--- src/rtl/motor_cmd_arbiter.sv ---
// Fixed-priority arbiter for the shared two-motor drive with preemption, minimum hold and H-bridge dead-time.
// Optional power soft-start ramp is enabled by defining SOFTSTART_EN.
module motor_cmd_arbiter #(
  parameter int DEADTIME = 4,
  parameter int MIN_HOLD = 8,
  parameter int RAMP_DIV = 16
) (
  input  logic        clk,
  input  logic        reset,
  input  logic [2:0]  req_valid,
  input  logic [11:0] req_dir,
  input  logic [8:0]  req_pwr,
  output logic [2:0]  grant,
  output logic [3:0]  dir_out,
  output logic [2:0]  pwr_l,
  output logic [2:0]  pwr_r,
  output logic        busy
);

  // Handshake: req_valid[i] is a level request; the arbiter answers with a
  // registered one-hot grant, and a requester owns the drive while its grant bit is high.

  typedef enum logic [1:0] {
    ST_IDLE  = 2'd0,
    ST_DRIVE = 2'd1,
    ST_DEAD  = 2'd2
  } state_t;

  localparam logic [7:0] HOLD_INIT = 8'(MIN_HOLD);
  localparam logic [7:0] DT_INIT   = 8'(DEADTIME);
  localparam logic [1:0] NONE      = 2'd3;

  if (RAMP_DIV < 1) begin : g_ramp_div_range
  end

  function automatic logic [3:0] norm_dir(input logic [3:0] d);
    case (d)
      4'b1001, 4'b0110, 4'b0101, 4'b1010: norm_dir = d;
      default:                            norm_dir = 4'b0000;
    endcase
  endfunction

  // A reversal or turn change needs dead-time only between two distinct moving codes.
  function automatic logic is_rev(input logic [3:0] a, input logic [3:0] b);
    is_rev = (a != 4'b0000) && (b != 4'b0000) && (a != b);
  endfunction

  function automatic logic [2:0] onehot(input logic [1:0] idx);
    case (idx)
      2'd0:    onehot = 3'b001;
      2'd1:    onehot = 3'b010;
      2'd2:    onehot = 3'b100;
      default: onehot = 3'b000;
    endcase
  endfunction

  function automatic logic [2:0] gate_pwr(input logic [3:0] d, input logic [2:0] p);
    gate_pwr = (d == 4'b0000) ? 3'd0 : p;
  endfunction

  // Registered state, visible to bound checkers as state_q.
  state_t     state_q, state_n;
  logic [1:0] owner_q, owner_n;
  logic [1:0] pend_q, pend_n;
  logic [7:0] hold_q, hold_n;
  logic [7:0] dt_q, dt_n;
  logic [3:0] last_q, last_n;

  logic [2:0] grant_n;
  logic [3:0] dir_n;
  logic [2:0] pwr_n;
  logic       busy_n;

  logic [3:0] dir_v [4];
  logic [2:0] pwr_v [4];
  logic [3:0] valid4;
  logic [1:0] win;
  logic       take;
  logic       check_rev;
  logic [1:0] take_idx;

  assign dir_v[0] = norm_dir(req_dir[3:0]);
  assign dir_v[1] = norm_dir(req_dir[7:4]);
  assign dir_v[2] = norm_dir(req_dir[11:8]);
  assign dir_v[3] = 4'b0000;
  assign pwr_v[0] = req_pwr[2:0];
  assign pwr_v[1] = req_pwr[5:3];
  assign pwr_v[2] = req_pwr[8:6];
  assign pwr_v[3] = 3'd0;
  assign valid4   = {1'b0, req_valid};

  always_comb begin
    if (req_valid[0])      win = 2'd0;
    else if (req_valid[1]) win = 2'd1;
    else if (req_valid[2]) win = 2'd2;
    else                   win = NONE;
  end

  always_comb begin
    state_n   = state_q;
    owner_n   = owner_q;
    pend_n    = pend_q;
    hold_n    = hold_q;
    dt_n      = dt_q;
    last_n    = last_q;
    grant_n   = 3'b000;
    dir_n     = 4'b0000;
    pwr_n     = 3'd0;
    busy_n    = 1'b0;
    take      = 1'b0;
    take_idx  = win;
    check_rev = 1'b1;

    unique case (state_q)
      ST_IDLE: begin
        last_n = 4'b0000;
        if (win != NONE) begin
          take      = 1'b1;
          check_rev = 1'b0;
        end
      end

      ST_DRIVE: begin
        hold_n = (hold_q == 8'd0) ? 8'd0 : hold_q - 8'd1;
        if (win < owner_q) begin
          take = 1'b1;
        end else if (valid4[owner_q]) begin
          if (is_rev(last_q, dir_v[owner_q])) begin
            // Owner keeps the drive across its own reversal via pending.
            state_n = ST_DEAD;
            pend_n  = owner_q;
            dt_n    = DT_INIT;
            busy_n  = 1'b1;
          end else begin
            grant_n = onehot(owner_q);
            dir_n   = dir_v[owner_q];
            pwr_n   = gate_pwr(dir_v[owner_q], pwr_v[owner_q]);
            last_n  = dir_v[owner_q];
          end
        end else if (hold_q != 8'd0) begin
          grant_n = onehot(owner_q);
        end else if (win != NONE) begin
          take = 1'b1;
        end else begin
          state_n = ST_IDLE;
          last_n  = 4'b0000;
        end
      end

      ST_DEAD: begin
        pend_n = (win < pend_q) ? win : pend_q;
        if (dt_q > 8'd1) begin
          dt_n   = dt_q - 8'd1;
          busy_n = 1'b1;
        end else begin
          dt_n      = 8'd0;
          check_rev = 1'b0;
          if (valid4[pend_n]) begin
            take     = 1'b1;
            take_idx = pend_n;
          end else if (win != NONE) begin
            take = 1'b1;
          end else begin
            state_n = ST_IDLE;
            last_n  = 4'b0000;
          end
        end
      end

      default: state_n = ST_IDLE;
    endcase

    if (take) begin
      if (check_rev && is_rev(last_q, dir_v[take_idx])) begin
        state_n = ST_DEAD;
        pend_n  = take_idx;
        dt_n    = DT_INIT;
        busy_n  = 1'b1;
      end else begin
        state_n = ST_DRIVE;
        owner_n = take_idx;
        hold_n  = HOLD_INIT;
        grant_n = onehot(take_idx);
        dir_n   = dir_v[take_idx];
        pwr_n   = gate_pwr(dir_v[take_idx], pwr_v[take_idx]);
        last_n  = dir_v[take_idx];
      end
    end
  end

  always_ff @(posedge clk) begin
    if (reset) begin
      state_q <= ST_IDLE;
      owner_q <= 2'd0;
      pend_q  <= 2'd0;
      hold_q  <= 8'd0;
      dt_q    <= 8'd0;
      last_q  <= 4'b0000;
      grant   <= 3'b000;
      dir_out <= 4'b0000;
      busy    <= 1'b0;
    end else begin
      state_q <= state_n;
      owner_q <= owner_n;
      pend_q  <= pend_n;
      hold_q  <= hold_n;
      dt_q    <= dt_n;
      last_q  <= last_n;
      grant   <= grant_n;
      dir_out <= dir_n;
      busy    <= busy_n;
    end
  end

  logic [2:0] pwr_q;

`ifdef SOFTSTART_EN
  localparam logic [7:0] RAMP_LAST = 8'(RAMP_DIV - 1);
  logic [7:0] ramp_q;

  // Stop and dead-time clear power at once; otherwise step one level per RAMP_DIV cycles.
  always_ff @(posedge clk) begin
    if (reset) begin
      pwr_q  <= 3'd0;
      ramp_q <= 8'd0;
    end else if (dir_n == 4'b0000) begin
      pwr_q  <= 3'd0;
      ramp_q <= 8'd0;
    end else if (pwr_q == pwr_n) begin
      ramp_q <= 8'd0;
    end else if (ramp_q == RAMP_LAST) begin
      ramp_q <= 8'd0;
      pwr_q  <= (pwr_q < pwr_n) ? pwr_q + 3'd1 : pwr_q - 3'd1;
    end else begin
      ramp_q <= ramp_q + 8'd1;
    end
  end
`else
  always_ff @(posedge clk) begin
    if (reset) pwr_q <= 3'd0;
    else       pwr_q <= pwr_n;
  end
`endif

  assign pwr_l = pwr_q;
  assign pwr_r = pwr_q;

endmodule

--- config.mk ---
export PLATFORM = ihp-sg13g2
export DESIGN_NAME = motor_cmd_arbiter
export DESIGN_NICKNAME = d
export VERILOG_FILES = /design/src/rtl/motor_cmd_arbiter.sv
export SDC_FILE = /design/constraint.sdc
export NUM_CORES = 1
export LEC_CHECK = 0
export BUFFER_PORTS_ARGS = -buffer_cell sg13g2_buf_2
export CORE_UTILIZATION = 35
export DETAILED_ROUTE_END_ITERATION = 8
export SLEW_MARGIN = 10
export SYNTH_ARGS = -nofsm -noshare
export SYNTH_HDL_FRONTEND = slang
export SYNTH_SLANG_ARGS = --single-unit
--- constraint.sdc ---
create_clock -name clk -period 1.8 [get_ports clk]
set_input_delay 0.18 -clock clk [delete_from_list [all_inputs] [get_ports clk]]
set_output_delay 0.18 -clock clk [all_outputs]
set_load 0.02 [all_outputs]
### Word level (Yosys, flattened, before mapping)

Index checks and enable logic that the tools add are counted.

* bits in registers: 37
* bits of input ports: 26
* output and inout port bits: 14
* word-level logic and storage cells: 171

* add/sub/neg operators: 2
* magnitude comparators: 7
* equal/unequal tests: 27
* multiplexer cells: 102
* bitwise logic cells: 3
* reductions and logical operators: 20

Operators by type and width (count)
* two-way mux 4 bit: 22
* two-way mux 8 bit: 10
* two-way mux 3 bit: 19
* two-way mux 2 bit: 20
* == test 4 x 3 -> 1 bit, second input constant: 6
* == test 4 bit, second input constant: 6
* one-hot mux 3 bit (3 select lines): 2
* binary-select mux 4 bit (select 2 bit): 2
* two-way mux 1 bit: 16
* one-hot mux 8 bit (2 select lines): 1
* subtractor 8 x 1 -> 8 bit, second input constant: 2
* binary-select mux 3 bit (select 2 bit): 2
* one-hot mux 4 bit (3 select lines): 1
* nonzero test 4 bit: 3
* OR reduction 4 bit: 3
* != test 3 bit, second input constant: 3
* greater-than comparator 8 x 1 -> 1 bit, second input constant: 1
* logical NOT 4 bit: 2
* logical NOT 8 bit: 1
* != test 4 bit: 2
* != test 4 bit, second input constant: 2
* nonzero test 8 bit: 1
* == test 2 x 1 -> 1 bit, second input constant: 3
* == test 2 bit, second input constant: 3
* 15 further kinds: 28

### Depth between registers and ports, before layout

Gate-level depths: netlist (run 1).

* word-level depth: 20
* depth in mapped cells: 10
* depth with buffers taken out: 8

### Least setup slack after synthesis (run 1)

Ideal clock, no wire load.

* path kind: input-to-reg
* start point: input req_dir[11]
* end point: register pwr_q[1] (netlist: pwr_l[1])
* setup time: 0.129 ns
* arrival time: 1.342 ns
* path slack: 0.329 ns
* cell stages on the path: 9
* path buffers: 1
* path through: xor2_1 > nand4_1 > and3_2 > xnor2_1 > or4_1 > a21oi_2 > buf_8 > nand4_1 > o21ai_1

* longest elaborated chain between the ends: 15

Ends and longest elaborated chain
* from (decl): RTL line 11 `input logic [11:0] req_dir,`
* == test 4 bit / == test 4 x 3 -> 1 bit (equally long branches): RTL line 37 `case (d)`
* OR reduction 4 bit: RTL line 37
* two-way mux 4 bit (*): RTL line 37
* binary-select mux 4 bit (select 2 bit): RTL line 128, 137
* two-way mux 4 bit (not written as such) (2 in a row): RTL line 128, 137
* nonzero test 4 bit: RTL line 45 `is_rev = (a != 4'b0000) && (b != 4'b0000) && (a != b);`
* logical AND 1 bit (2 in a row): RTL line 45
* two-way mux 3 bit: RTL line 128 `if (is_rev(last_q, dir_v[owner_q])) begin`
* two-way mux 3 bit: RTL line 127 `end else if (valid4[owner_q]) begin`
* two-way mux 3 bit: RTL line 125 `if (win < owner_q) begin`
* two-way mux 3 bit: RTL line 114 `unique case (state_q)`
* two-way mux 3 bit: RTL line 174 `if (check_rev && is_rev(last_q, dir_v[take_idx])) begin`
* two-way mux 3 bit (*): RTL line 173 `if (take) begin`
* to (signal assigned): RTL line 241 `else pwr_q <= pwr_n;`
* to (decl): RTL line 215 `logic [2:0] pwr_q;`

Mark *: on every way between the ends. The rest lies on a longest branch, timed or not. The select of a mux whose other input is x is not followed.
A chain may end at the register's enable or synchronous reset.

### Worst setup path after layout (run 1)

* start point: register owner_q[1]
* end point: register last_q[0]

* longest elaborated chain between the ends: 13

Ends and longest elaborated chain
* from (decl): RTL line 63 `logic [1:0] owner_q, owner_n;`
* from (signal assigned): RTL line 204 `owner_q <= owner_n;`
* NOT 2 -> 3 bit (not written as such): RTL line 128, 138
* binary-select mux 4 bit (select 2 bit): RTL line 128, 138
* two-way mux 4 bit (not written as such) (2 in a row): RTL line 128, 138
* nonzero test 4 bit: RTL line 45
* logical AND 1 bit (2 in a row): RTL line 45
* two-way mux 4 bit: RTL line 128
* two-way mux 4 bit: RTL line 127
* two-way mux 4 bit: RTL line 125
* one-hot mux 4 bit (3 select lines): RTL line 114
* two-way mux 4 bit: RTL line 174
* two-way mux 4 bit (*): RTL line 173
* to (signal assigned): RTL line 208 `last_q <= last_n;`
* to (decl): RTL line 67 `logic [3:0] last_q, last_n;`

Marked as above.

==> results of run 1 <==
[per-stage QoR]
step	instances	utilization (%)	power, mW	setup slack (ns)	TNS, ns
floorplan	369	-	1.655	0.3291	0
global placement	421	41.18	1.797	0.04801	0
detailed placement	421	41.18	1.804	0.05733	0
CTS	433	42.30	2.199	0.06537	0
global route	444	42.98	2.339	-0.01964	-0.03833
finish	444	42.98	2.217	0.08011	0
[state kept, by name, indices dropped and copies added, names as in the netlist]
register,cells
hold_q,8
dir_out,4
pwr_l,3
pend_q,2
state_q,2
grant,3
last_q,4
owner_q,2
dt_q,8
busy,1
[cells in the final DEF (no fill, tap or decap), types with 4 or more instances in the layout]
cell / count
and2_1: 4
xor2_1: 13
buf_4: 9
a22oi_1: 16
tiehi: 37
nor4_1: 6
nand2_1: 24
mux2_1: 4
nor3_1: 8
dfrbpq_1: 36
xnor2_1: 6
a21oi_1: 15
nand4_1: 8
nor2_1: 27
nand2b_1: 13
o21ai_1: 25
and3_1: 5
buf_1: 32
inv_1: 19
nor2b_1: 18
nand3_1: 34
a221oi_1: 13
buf_2: 45
[what timing repair did]
action | 4_1_cts | 5_1_grt
gates resized for setup | 0 | 3
setup endpoints to repair | 0 | 24
setup buffers | 0 | 11
[area by class of cell]
type,count,area (µm²),share of cell area [%]
repair buffers,78,664.1,11.73
tie cells,37,268.5,4.744
clock buffers,9,130.6,2.308
clock inverters,3,16.33,0.2885
multi-input cells,263,2673,47.21
flip-flops and latches,37,1814,32.05
inverters,17,94.35,1.667
[cell usage after synthesis, types with 5 or more instances]
| cell type | n |
|---|---|
| nor3_1 | 8 |
| xor2_1 | 13 |
| nor2b_1 | 19 |
| nand2_1 | 24 |
| dfrbpq_1 | 37 |
| a221oi_1 | 13 |
| a21oi_1 | 15 |
| inv_1 | 16 |
| nand2b_1 | 13 |
| nand4_1 | 8 |
| nand3_1 | 34 |
| nor2_1 | 27 |
| and3_1 | 5 |
| nor4_1 | 6 |
| xnor2_1 | 6 |
| buf_1 | 5 |
| a22oi_1 | 16 |
| o21ai_1 | 25 |
[path summary, 6_finish.rpt]
path | end | depth (start not counted)
worst max-delay path | last_q[0]$_SDFF_PP0_ | 10
worst max register to register | last_q[0]$_SDFF_PP0_ | 10
worst min register to register | dt_q[7]$_SDFF_PP0_ | 2
worst min-delay path | hold_q[3]$_SDFF_PP0_ | 2
[power by group through the flow]
stage / sequential (mW) / combinational (mW) / clock [mW]
detailed placement: 1.25 / 0.549 / 0
global placement: 1.25 / 0.543 / 0
floorplan: 1.25 / 0.405 / 0
CTS: 1.24 / 0.552 / 0.407
global route: 1.25 / 0.651 / 0.441
finish: 1.24 / 0.586 / 0.390
[layer usage]
| metal | GRT usage (%) | part of all wire (%) |
|---|---|---|
| Metal5 | 0 | 0.049 |
| Metal3 | 10.01 | 45 |
| Metal4 | 0 | 3.3 |
| Metal2 | 15.02 | 52 |
[cell families (layout without fill, tap and decap cells)]
family / count (synthesis) / in the layout / share of synthesized area, %
compound gates: 74 / 74 / 16.57
mux: 4 / 4 / 1.518
other cells: 1 / 37 / 0.1518
xor+xnor: 19 / 19 / 5.769
simple gates: 166 / 166 / 31.96
flops: 37 / 37 / 37.92
buf+inv: 32 / 107 / 6.111
==> impl_metrics.toml, run 1 <==
[min_path]
hold_class = "primary input to flip-flop"
hold_start = "reset"

[yosys]
ys_ff_latch = 37
synth_area_mm2 = 0.004781
synth_area_leaders = "dfrbpq_1 (38%), nand3_1 (6.5%), o21ai_1 (4.7%)"
netlist_instances = 333
ys_seq_area_share_pct = 37.92
ys_types = 37
avgSynthCellArea_um2 = 14.36
yosysWarningCount = 1
synth-main-ff-cell = "dfrbpq_1"
yosysTopAreaCell = "dfrbpq_1"
synth.top_cell.area_share_pct = 37.92

[routing]
metal2Wirelength_um = 5260
dr.first_iter.drc_count = 193
post-route-drc-count = 0
metal4_length_um = 341
routed_wl_um = 10190
route.metal3.wl_um = 4585
avgViaCountPerCell = 6.108
antenna_left = 0
via_count = 2712
avgRoutedWirePerCell_um = 22.96
first_pass_iters = 4

[placed_design]
numPortBuffers = 39
dpl.hpwl_um = 8171
gp_congestion = 0.5075
placed_area_mm2 = 0.005425

[final_layout]
drive_above_1_share_pct = 15.54
fin_area_mm2 = 0.005661
final_nets = 469
fillers = 846
n_antenna_cell = 0
synthToLayoutAreaGrowth_pct = 18.41

[power_and_ir_drop]
switching_share_pct = 26.26
power.share.clock_pct = 17.6
combPwrFrac_pct = 26.4
power.density_mw_per_mm2 = 391.6
p_int_mw = 1.635
p_leak_nw = 485.9
peakVddDrop_mv = 3.485
p_switching_mw = 0.5821
seq_power_share_pct = 56.0

[setup_path]
r2r_slack_ns = 0.08
worstPathArrival_ns = 1.81
worstSetupPathType = "flip-flop to flip-flop"
cp_slowest_cell = "a22oi_1"
critPathBufInv = 3
cp_data_required_time_ns = 1.89
crit_chain = "buf_2 -> mux2_1 -> a22oi_1 -> a22oi_1 -> o21ai_1 -> inv_1 -> a21oi_2 -> buf_2 -> a21oi_1 -> a221oi_1"
crit_start = "owner_q[1]$_SDFFE_PP0P_"
critPathMaxFanout = 8
cpLargestDelayFamily = "compound AO/OA/AOI/OAI gates"
cp_slowest_stage_delay_ns = 0.21
reg2reg_from = "owner_q[1]$_SDFFE_PP0P_"
critical_path.startpoint_type = "flip-flop"
endpoint_kind = "flip-flop"

[clock_network]
clockRootBuffer = "buf_4"
cts.sinks = 37
cts_tree = "done"
ctsLongestPathBuffers = 2
clk_latency_ns = 0.24
path_clk_slew_ns = 0.04
h-tree-depth = 3
cts-buffers-inserted = 9
cts_hold_buf = 0

[die]
fp-row-count = 30
die-area_mm2 = 0.02307
dieWidth_um = 151.9
taps = 0
fp.coreArea_mm2 = 0.01317
io_pins = 40
start_util_pct = 36.29
die_h_um = 151.9

[run_status]
status = "finished, final reports clean"

[grt]
grt_pass1_wl_um = 16490
grt_overflow = 0
grt_start_max_net_pins = 9
antenna_found_initial = 0
grt_usage_pct = 6.111
grt_pass1_vias = 2750

[sta]
clock.fmax_ghz = 0.5814
slew_violations = 0
min_period_ns = 1.720
drv_fanout = 0
hold_viol_final = 0
worst_pin_slew_ns = 0.3232
setup_violations = 0
whs_ns = 0.1483
min_period_over_period_pct = 95.55
clock_skew_ns = 0.01369
slew-limit-headroom_pct = 87.11

[flow_run]
cap_violations = 0
Power figures use the tool's default switching activity.
==> run 2, diff against run 1 <==
SKIP_LAST_GASP = 1   (was unset)
clock period = 2.2 ns   (was 1.8 ns; I/O delays follow)
==> run 2 against run 1 <==
Net effect:
- first-iteration DRC count shrank 16%
- cell count decreased by 5.0%
- critical path depth unchanged
- core utilization decreased by 1.5 points
- worst setup slack gained 0.25 ns
==> impl_metrics.toml, run 2 (synthesized netlist as in run 1, its figures left out) <==
[setup_path]
reg2reg_from = "owner_q[1]$_SDFFE_PP0P_"
critPathMaxFanout = 8
crit_start = "owner_q[1]$_SDFFE_PP0P_"
worstRegToRegCells = 10
endpoint_kind = "flip-flop"
r2r_slack_ns = 0.33
r2r-end = "pwr_l[2]$_SDFF_PP0_"
worstSetupPathType = "flip-flop to flip-flop"
critical_path.startpoint_type = "flip-flop"
cp_data_required_time_ns = 2.30
worstPathArrival_ns = 1.96

[routing]
dr.first_iter.drc_count = 162
first_pass_iters = 4
via_count = 2581
avgRoutedWirePerCell_um = 22.68
route.metal3.wl_um = 4334
antenna_left = 0
post-route-drc-count = 0
routed_wl_um = 9573
metal4_length_um = 275
avgViaCountPerCell = 6.116
metal2Wirelength_um = 4963

[power_and_ir_drop]
combPwrFrac_pct = 24.2
p_int_mw = 1.301
p_switching_mw = 0.4572
seq_power_share_pct = 57.6
peakVddDrop_mv = 3.980
p_total_mw = 1.759
power.density_mw_per_mm2 = 321.6
power.share.clock_pct = 18.2
p_leak_nw = 495.7
switching_share_pct = 26.00

[grt]
grt_usage_pct = 5.720
grt_pass1_vias = 2594
grt_start_max_net_pins = 9
grt_pass1_wl_um = 15420
antenna_found_initial = 0
grt_overflow = 0

[sta]
slew_violations = 0
fin_setup_tns_ns = 0
clock_skew_ns = 0.01020
worst_pin_slew_ns = 0.3187
drv_fanout = 0
min_period_over_period_pct = 84.84
min_period_ns = 1.867
slew-limit-headroom_pct = 87.29
setup_violations = 0
clock.fmax_ghz = 0.5358
hold_viol_final = 0
rsz0062_at_grt = "false"

[final_layout]
drive_above_1_share_pct = 14.22
top_regs = "dt_q (8), hold_q (8)"
layout_common_cells = "buf_2 (39), dfrbpq_1 (37), tiehi (37)"
fillers = 860
layout_commonest_cell = "buf_2"
final_nets = 447
stdcell_count = 422
synthToLayoutAreaGrowth_pct = 14.38
n_antenna_cell = 0

[placed_design]
dpl.hpwl_um = 7646
dp.cells = 410
numPortBuffers = 39
gp_congestion = 0.4925

[die]
dieWidth_um = 151.9
fp.coreArea_mm2 = 0.01317
taps = 0
fp-row-count = 30
start_util_pct = 36.29
io_pins = 40
die-area_mm2 = 0.02307
die_h_um = 151.9

[clock_network]
cts-buffers-inserted = 9
clk_latency_ns = 0.24
cts_hold_buf = 0
ctsLongestPathBuffers = 2
path_clk_slew_ns = 0.04
clockRootBuffer = "buf_4"
h-tree-depth = 3
cts.sinks = 37
cts_resized = 0
cts_setup_buffers = 0
cts_tree = "done"

[flow_run]
cap_violations = 0

[min_path]
hold_depth = 2
hold_start = "reset"
hold_end = "hold_q[3]$_SDFF_PP0_"
hold_class = "primary input to flip-flop"

[run_status]
status = "finished, final reports clean"
-- run 2: cell count changes in the layout (fill, tap and decap cells not counted) --
cell      change
buf_8         -1
buf_1        -15
nor2b_2       -1
dfrbpq_1      +1
dfrbpq_2      -1
nor2b_1       +1
buf_2         -6
-- run 2: how the worst max path moves through the flow --
stage / endpoint / cells past startpoint
2_1_floorplan: pwr_l[1]$_SDFF_PP0_ / 9
3_3_place_gp: dir_out[3]$_SDFF_PP0_ / 10
3_5_place_dp: pwr_l[1]$_SDFF_PP0_ / 10
4_1_cts: last_q[0]$_SDFF_PP0_ / 9
5_1_grt: dt_q[4]$_SDFF_PP0_ / 9
6_report: pwr_l[2]$_SDFF_PP0_ / 10
-- run 2: final cells by class --
type / count / area [µm²] / share of cell area, %
clock inverters: 3 / 16.33 / 0.2986
inverters: 17 / 94.35 / 1.725
multi-input cells: 263 / 2669 / 48.81
flip-flops and latches: 37 / 1813 / 33.15
tie cells: 37 / 268.5 / 4.910
clock buffers: 9 / 130.6 / 2.389
repair buffers: 56 / 477.2 / 8.726
-- run 2: stage by stage --
stage	area, µm²	utilization [%]	hold WS (ns)	worst slack (ns)
CTS	5469	41.52	0.1414	0.3765
global placement	5322	40.40	0.2684	0.2866
detailed placement	5322	40.40	0.2723	0.2740
finish	5469	41.52	0.1554	0.3335
global route	5469	41.52	0.1296	0.1800
floorplan	5042	-	0.2563	0.6891
-- run 2: metal layers --
layer | up-vias | track usage, % | part of all wire (%)
Metal4 | 0 | 0 | 2.9
Metal2 | 1173 | 14.38 | 52
Metal3 | 52 | 9.126 | 45
Metal1 | 1356 | - | -
Metal5 | - | 0 | 0
-- run 2: power by group through the flow --
stage / logic [mW] / clock network [mW] / registers, mW
floorplan: 0.331 / 0 / 1.02
global placement: 0.414 / 0 / 1.02
detailed placement: 0.416 / 0 / 1.02
CTS: 0.419 / 0.332 / 1.01
global route: 0.471 / 0.357 / 1.02
finish: 0.426 / 0.320 / 1.01
-- run 2: worst max-delay path, stage by stage (launching register included) --
cell,delay [ns]
dfrbpq_1,0.26
buf_1,0.19
mux2_1,0.19
a22oi_1,0.14
a22oi_1,0.11
o21ai_1,0.17
inv_1,0.07
a21oi_2,0.16
buf_1,0.23
nand4_1,0.16
o21ai_1,0.06
==> run 3, diff against run 2 <==
ABC_AREA = 1   (was unset)
clock period = 1.55 ns   (was 2.2 ns; I/O delays follow)
==> run 3 against run 2 <==
Net effect:
- area after synthesis down 0.72%
- largest power group unchanged
- core utilization up 6.0 points
- highest routed layer unchanged
- combinational power up 20%
- power up 32%
- critical endpoint is now last_q[0]$_SDFF_PP0_
- global-route usage up 0.23 points
- clock-buffer cell count unchanged
- sequential power up 36%
- critical path type unchanged
- non-clock buffer count up 64
- cell count up 29%
==> impl_metrics.toml, run 3 <==
[grt]
antenna_found_initial = 0
use_metal4_pct = 0.03943
busiest_layer = "Metal2"
grt_overflow = 0
grt_pass1_wl_um = 16240
grt_start_max_net_pins = 9
grt_usage_pct = 5.948
grt_pass1_vias = 2811
grt_use_metal3_pct = 9.004
metal2_usage_pct = 15.56

[final_layout]
top_regs = "dt_q (8), hold_q (8)"
layout_commonest_cell = "nand2_1"
regArea_mm2 = 0.001816
layout_common_cells = "nand2_1 (73), buf_1 (67), buf_2 (50)"
multi_input_area_mm2 = 0.002791
fillers = 878
n_antenna_cell = 0
synthToLayoutAreaGrowth_pct = 31.96
final_nets = 568
stdcell_count = 543
fin_area_mm2 = 0.006263
utilization_pct = 47.55
drive_above_1_share_pct = 22.84

[yosys]
synth_area_leaders = "dfrbpq_1 (38%), nand2_1 (13%), nand3_1 (8.4%)"
yosysTopAreaCell = "dfrbpq_1"
ys_ff_latch = 37
synth_area_mm2 = 0.004746
synth-main-ff-cell = "dfrbpq_1"
ys_types = 26
ys_seq_area_share_pct = 38.19
avgSynthCellArea_um2 = 12.36
yosysMostFrequentCell = "nand2_1"
netlist_instances = 384
synthTopCellsByCount = "nand2_1 (86), nor2_1 (48), nand3_1 (44)"
yosysWarningCount = 1
synth.top_cell.area_share_pct = 38.19

[setup_path]
worst_path_most_repeated_cell = "nand2_2"
endpoint_kind = "flip-flop"
reg2reg_from = "owner_q[1]$_SDFFE_PP0P_"
worstPathArrival_ns = 1.64
critPathBufInv = 2
cp_data_required_time_ns = 1.66
crit_chain = "buf_2 -> nor2_2 -> nand3_1 -> nand3_1 -> nand2_1 -> nand2_1 -> nand3_1 -> nand2_2 -> nand2_2 -> nor2_2 -> nand2_2 -> nand2_2 -> inv_2 -> a21oi_2"
cp_slowest_cell = "dfrbpq_2"
worstSetupPathType = "flip-flop to flip-flop"
critical_path.startpoint_type = "flip-flop"
cp_slowest_stage_delay_ns = 0.21
critPathMaxFanout = 6
crit_start = "owner_q[1]$_SDFFE_PP0P_"
cpLargestDelayFamily = "simple AND/OR/NAND/NOR gates"

[die]
die-area_mm2 = 0.02294
taps = 0
io_pins = 40
start_util_pct = 36.03
fp.coreArea_mm2 = 0.01317
dieWidth_um = 151.5
fp-row-count = 30
die_h_um = 151.5

[routing]
routed_wl_um = 10220
post-route-drc-count = 0
dr.first_iter.drc_count = 186
avgRoutedWirePerCell_um = 18.83
via_count = 2928
first_pass_iters = 4
avgViaCountPerCell = 5.392
antenna_left = 0

[sta]
whs_ns = 0.09669
rsz0062_at_grt = "true"
fin_setup_tns_ns = 0
clock.fmax_ghz = 0.6540
clock_skew_ns = 0.007731
slew-limit-headroom_pct = 85.61
min_period_over_period_pct = 98.65
min_period_ns = 1.529
setup_ws_ns = 0.02094
hold_viol_final = 0
slew_violations = 0
setup_violations = 0
worst_pin_slew_ns = 0.3609
drv_fanout = 0

[power_and_ir_drop]
peakVddDrop_mv = 5.876
p_leak_nw = 442.6
p_total_mw = 2.319
power.density_mw_per_mm2 = 370.3

[clock_network]
cts.sinks = 37
cts-buffers-inserted = 9
cts_tree = "done"
clockRootBuffer = "buf_4"
clk_latency_ns = 0.23
h-tree-depth = 3
ctsLongestPathBuffers = 2
path_clk_slew_ns = 0.05

[placed_design]
dp.cells = 521
gp_congestion = 0.4783
place_ws_ns = -0.06635
placed_area_mm2 = 0.005822
dpl.hpwl_um = 8054
numPortBuffers = 39

[run_status]
status = "finished, final reports clean"

[min_path]
hold_start = "reset"
hold_class = "primary input to flip-flop"

[flow_run]
cap_violations = 0
==> run 3: cell families after synthesis <==
group	Yosys count	synth area share, %
buf+inv	49	6.422
other cells	1	0.1529
compound gates	61	12.11
xor+xnor	18	5.505
flops	37	38.19
simple gates	218	37.62
==> run 3: final timing paths <==
| kind | endpoint | slack (ns) | cells after the start |
|---|---|---|---|
| worst max register to register | last_q[0]$_SDFF_PP0_ | 0.02 | 14 |
| worst min-delay path | dir_out[3]$_SDFF_PP0_ | 0.1 | 2 |
| worst max-delay path | last_q[0]$_SDFF_PP0_ | 0.02 | 14 |
| worst min register to register | dt_q[7]$_SDFF_PP0_ | 0.30 | 2 |
==> run 3: layout make-up <==
type | count | area share, %
Multi-Input combinational cell | 297 | 44.55
Sequential cell | 37 | 29.00
Timing Repair Buffer | 120 | 15.99
Tie cell | 37 | 4.287
Inverter | 40 | 3.824
Clock buffer | 9 | 2.086
Clock inverter | 3 | 0.2607
==> run 3: power by group <==
part	switching, mW	internal [mW]
Combinational	0.312	0.201
Sequential	0.0195	1.35
Clock	0.222	0.218
==> run 3: timing repair <==
item,CTS,global route
endpoints found under the setup margin,13,37
hold buffers,0,0
setup buffers,0,11
pin swaps,3,26
gates resized for setup,2,59
==> run 3: routing by layer <==
metal	wire length [µm]	share of wire [%]
Metal2	5450	53
Metal3	4313	42
Metal4	459	4.5
Metal5	0	0
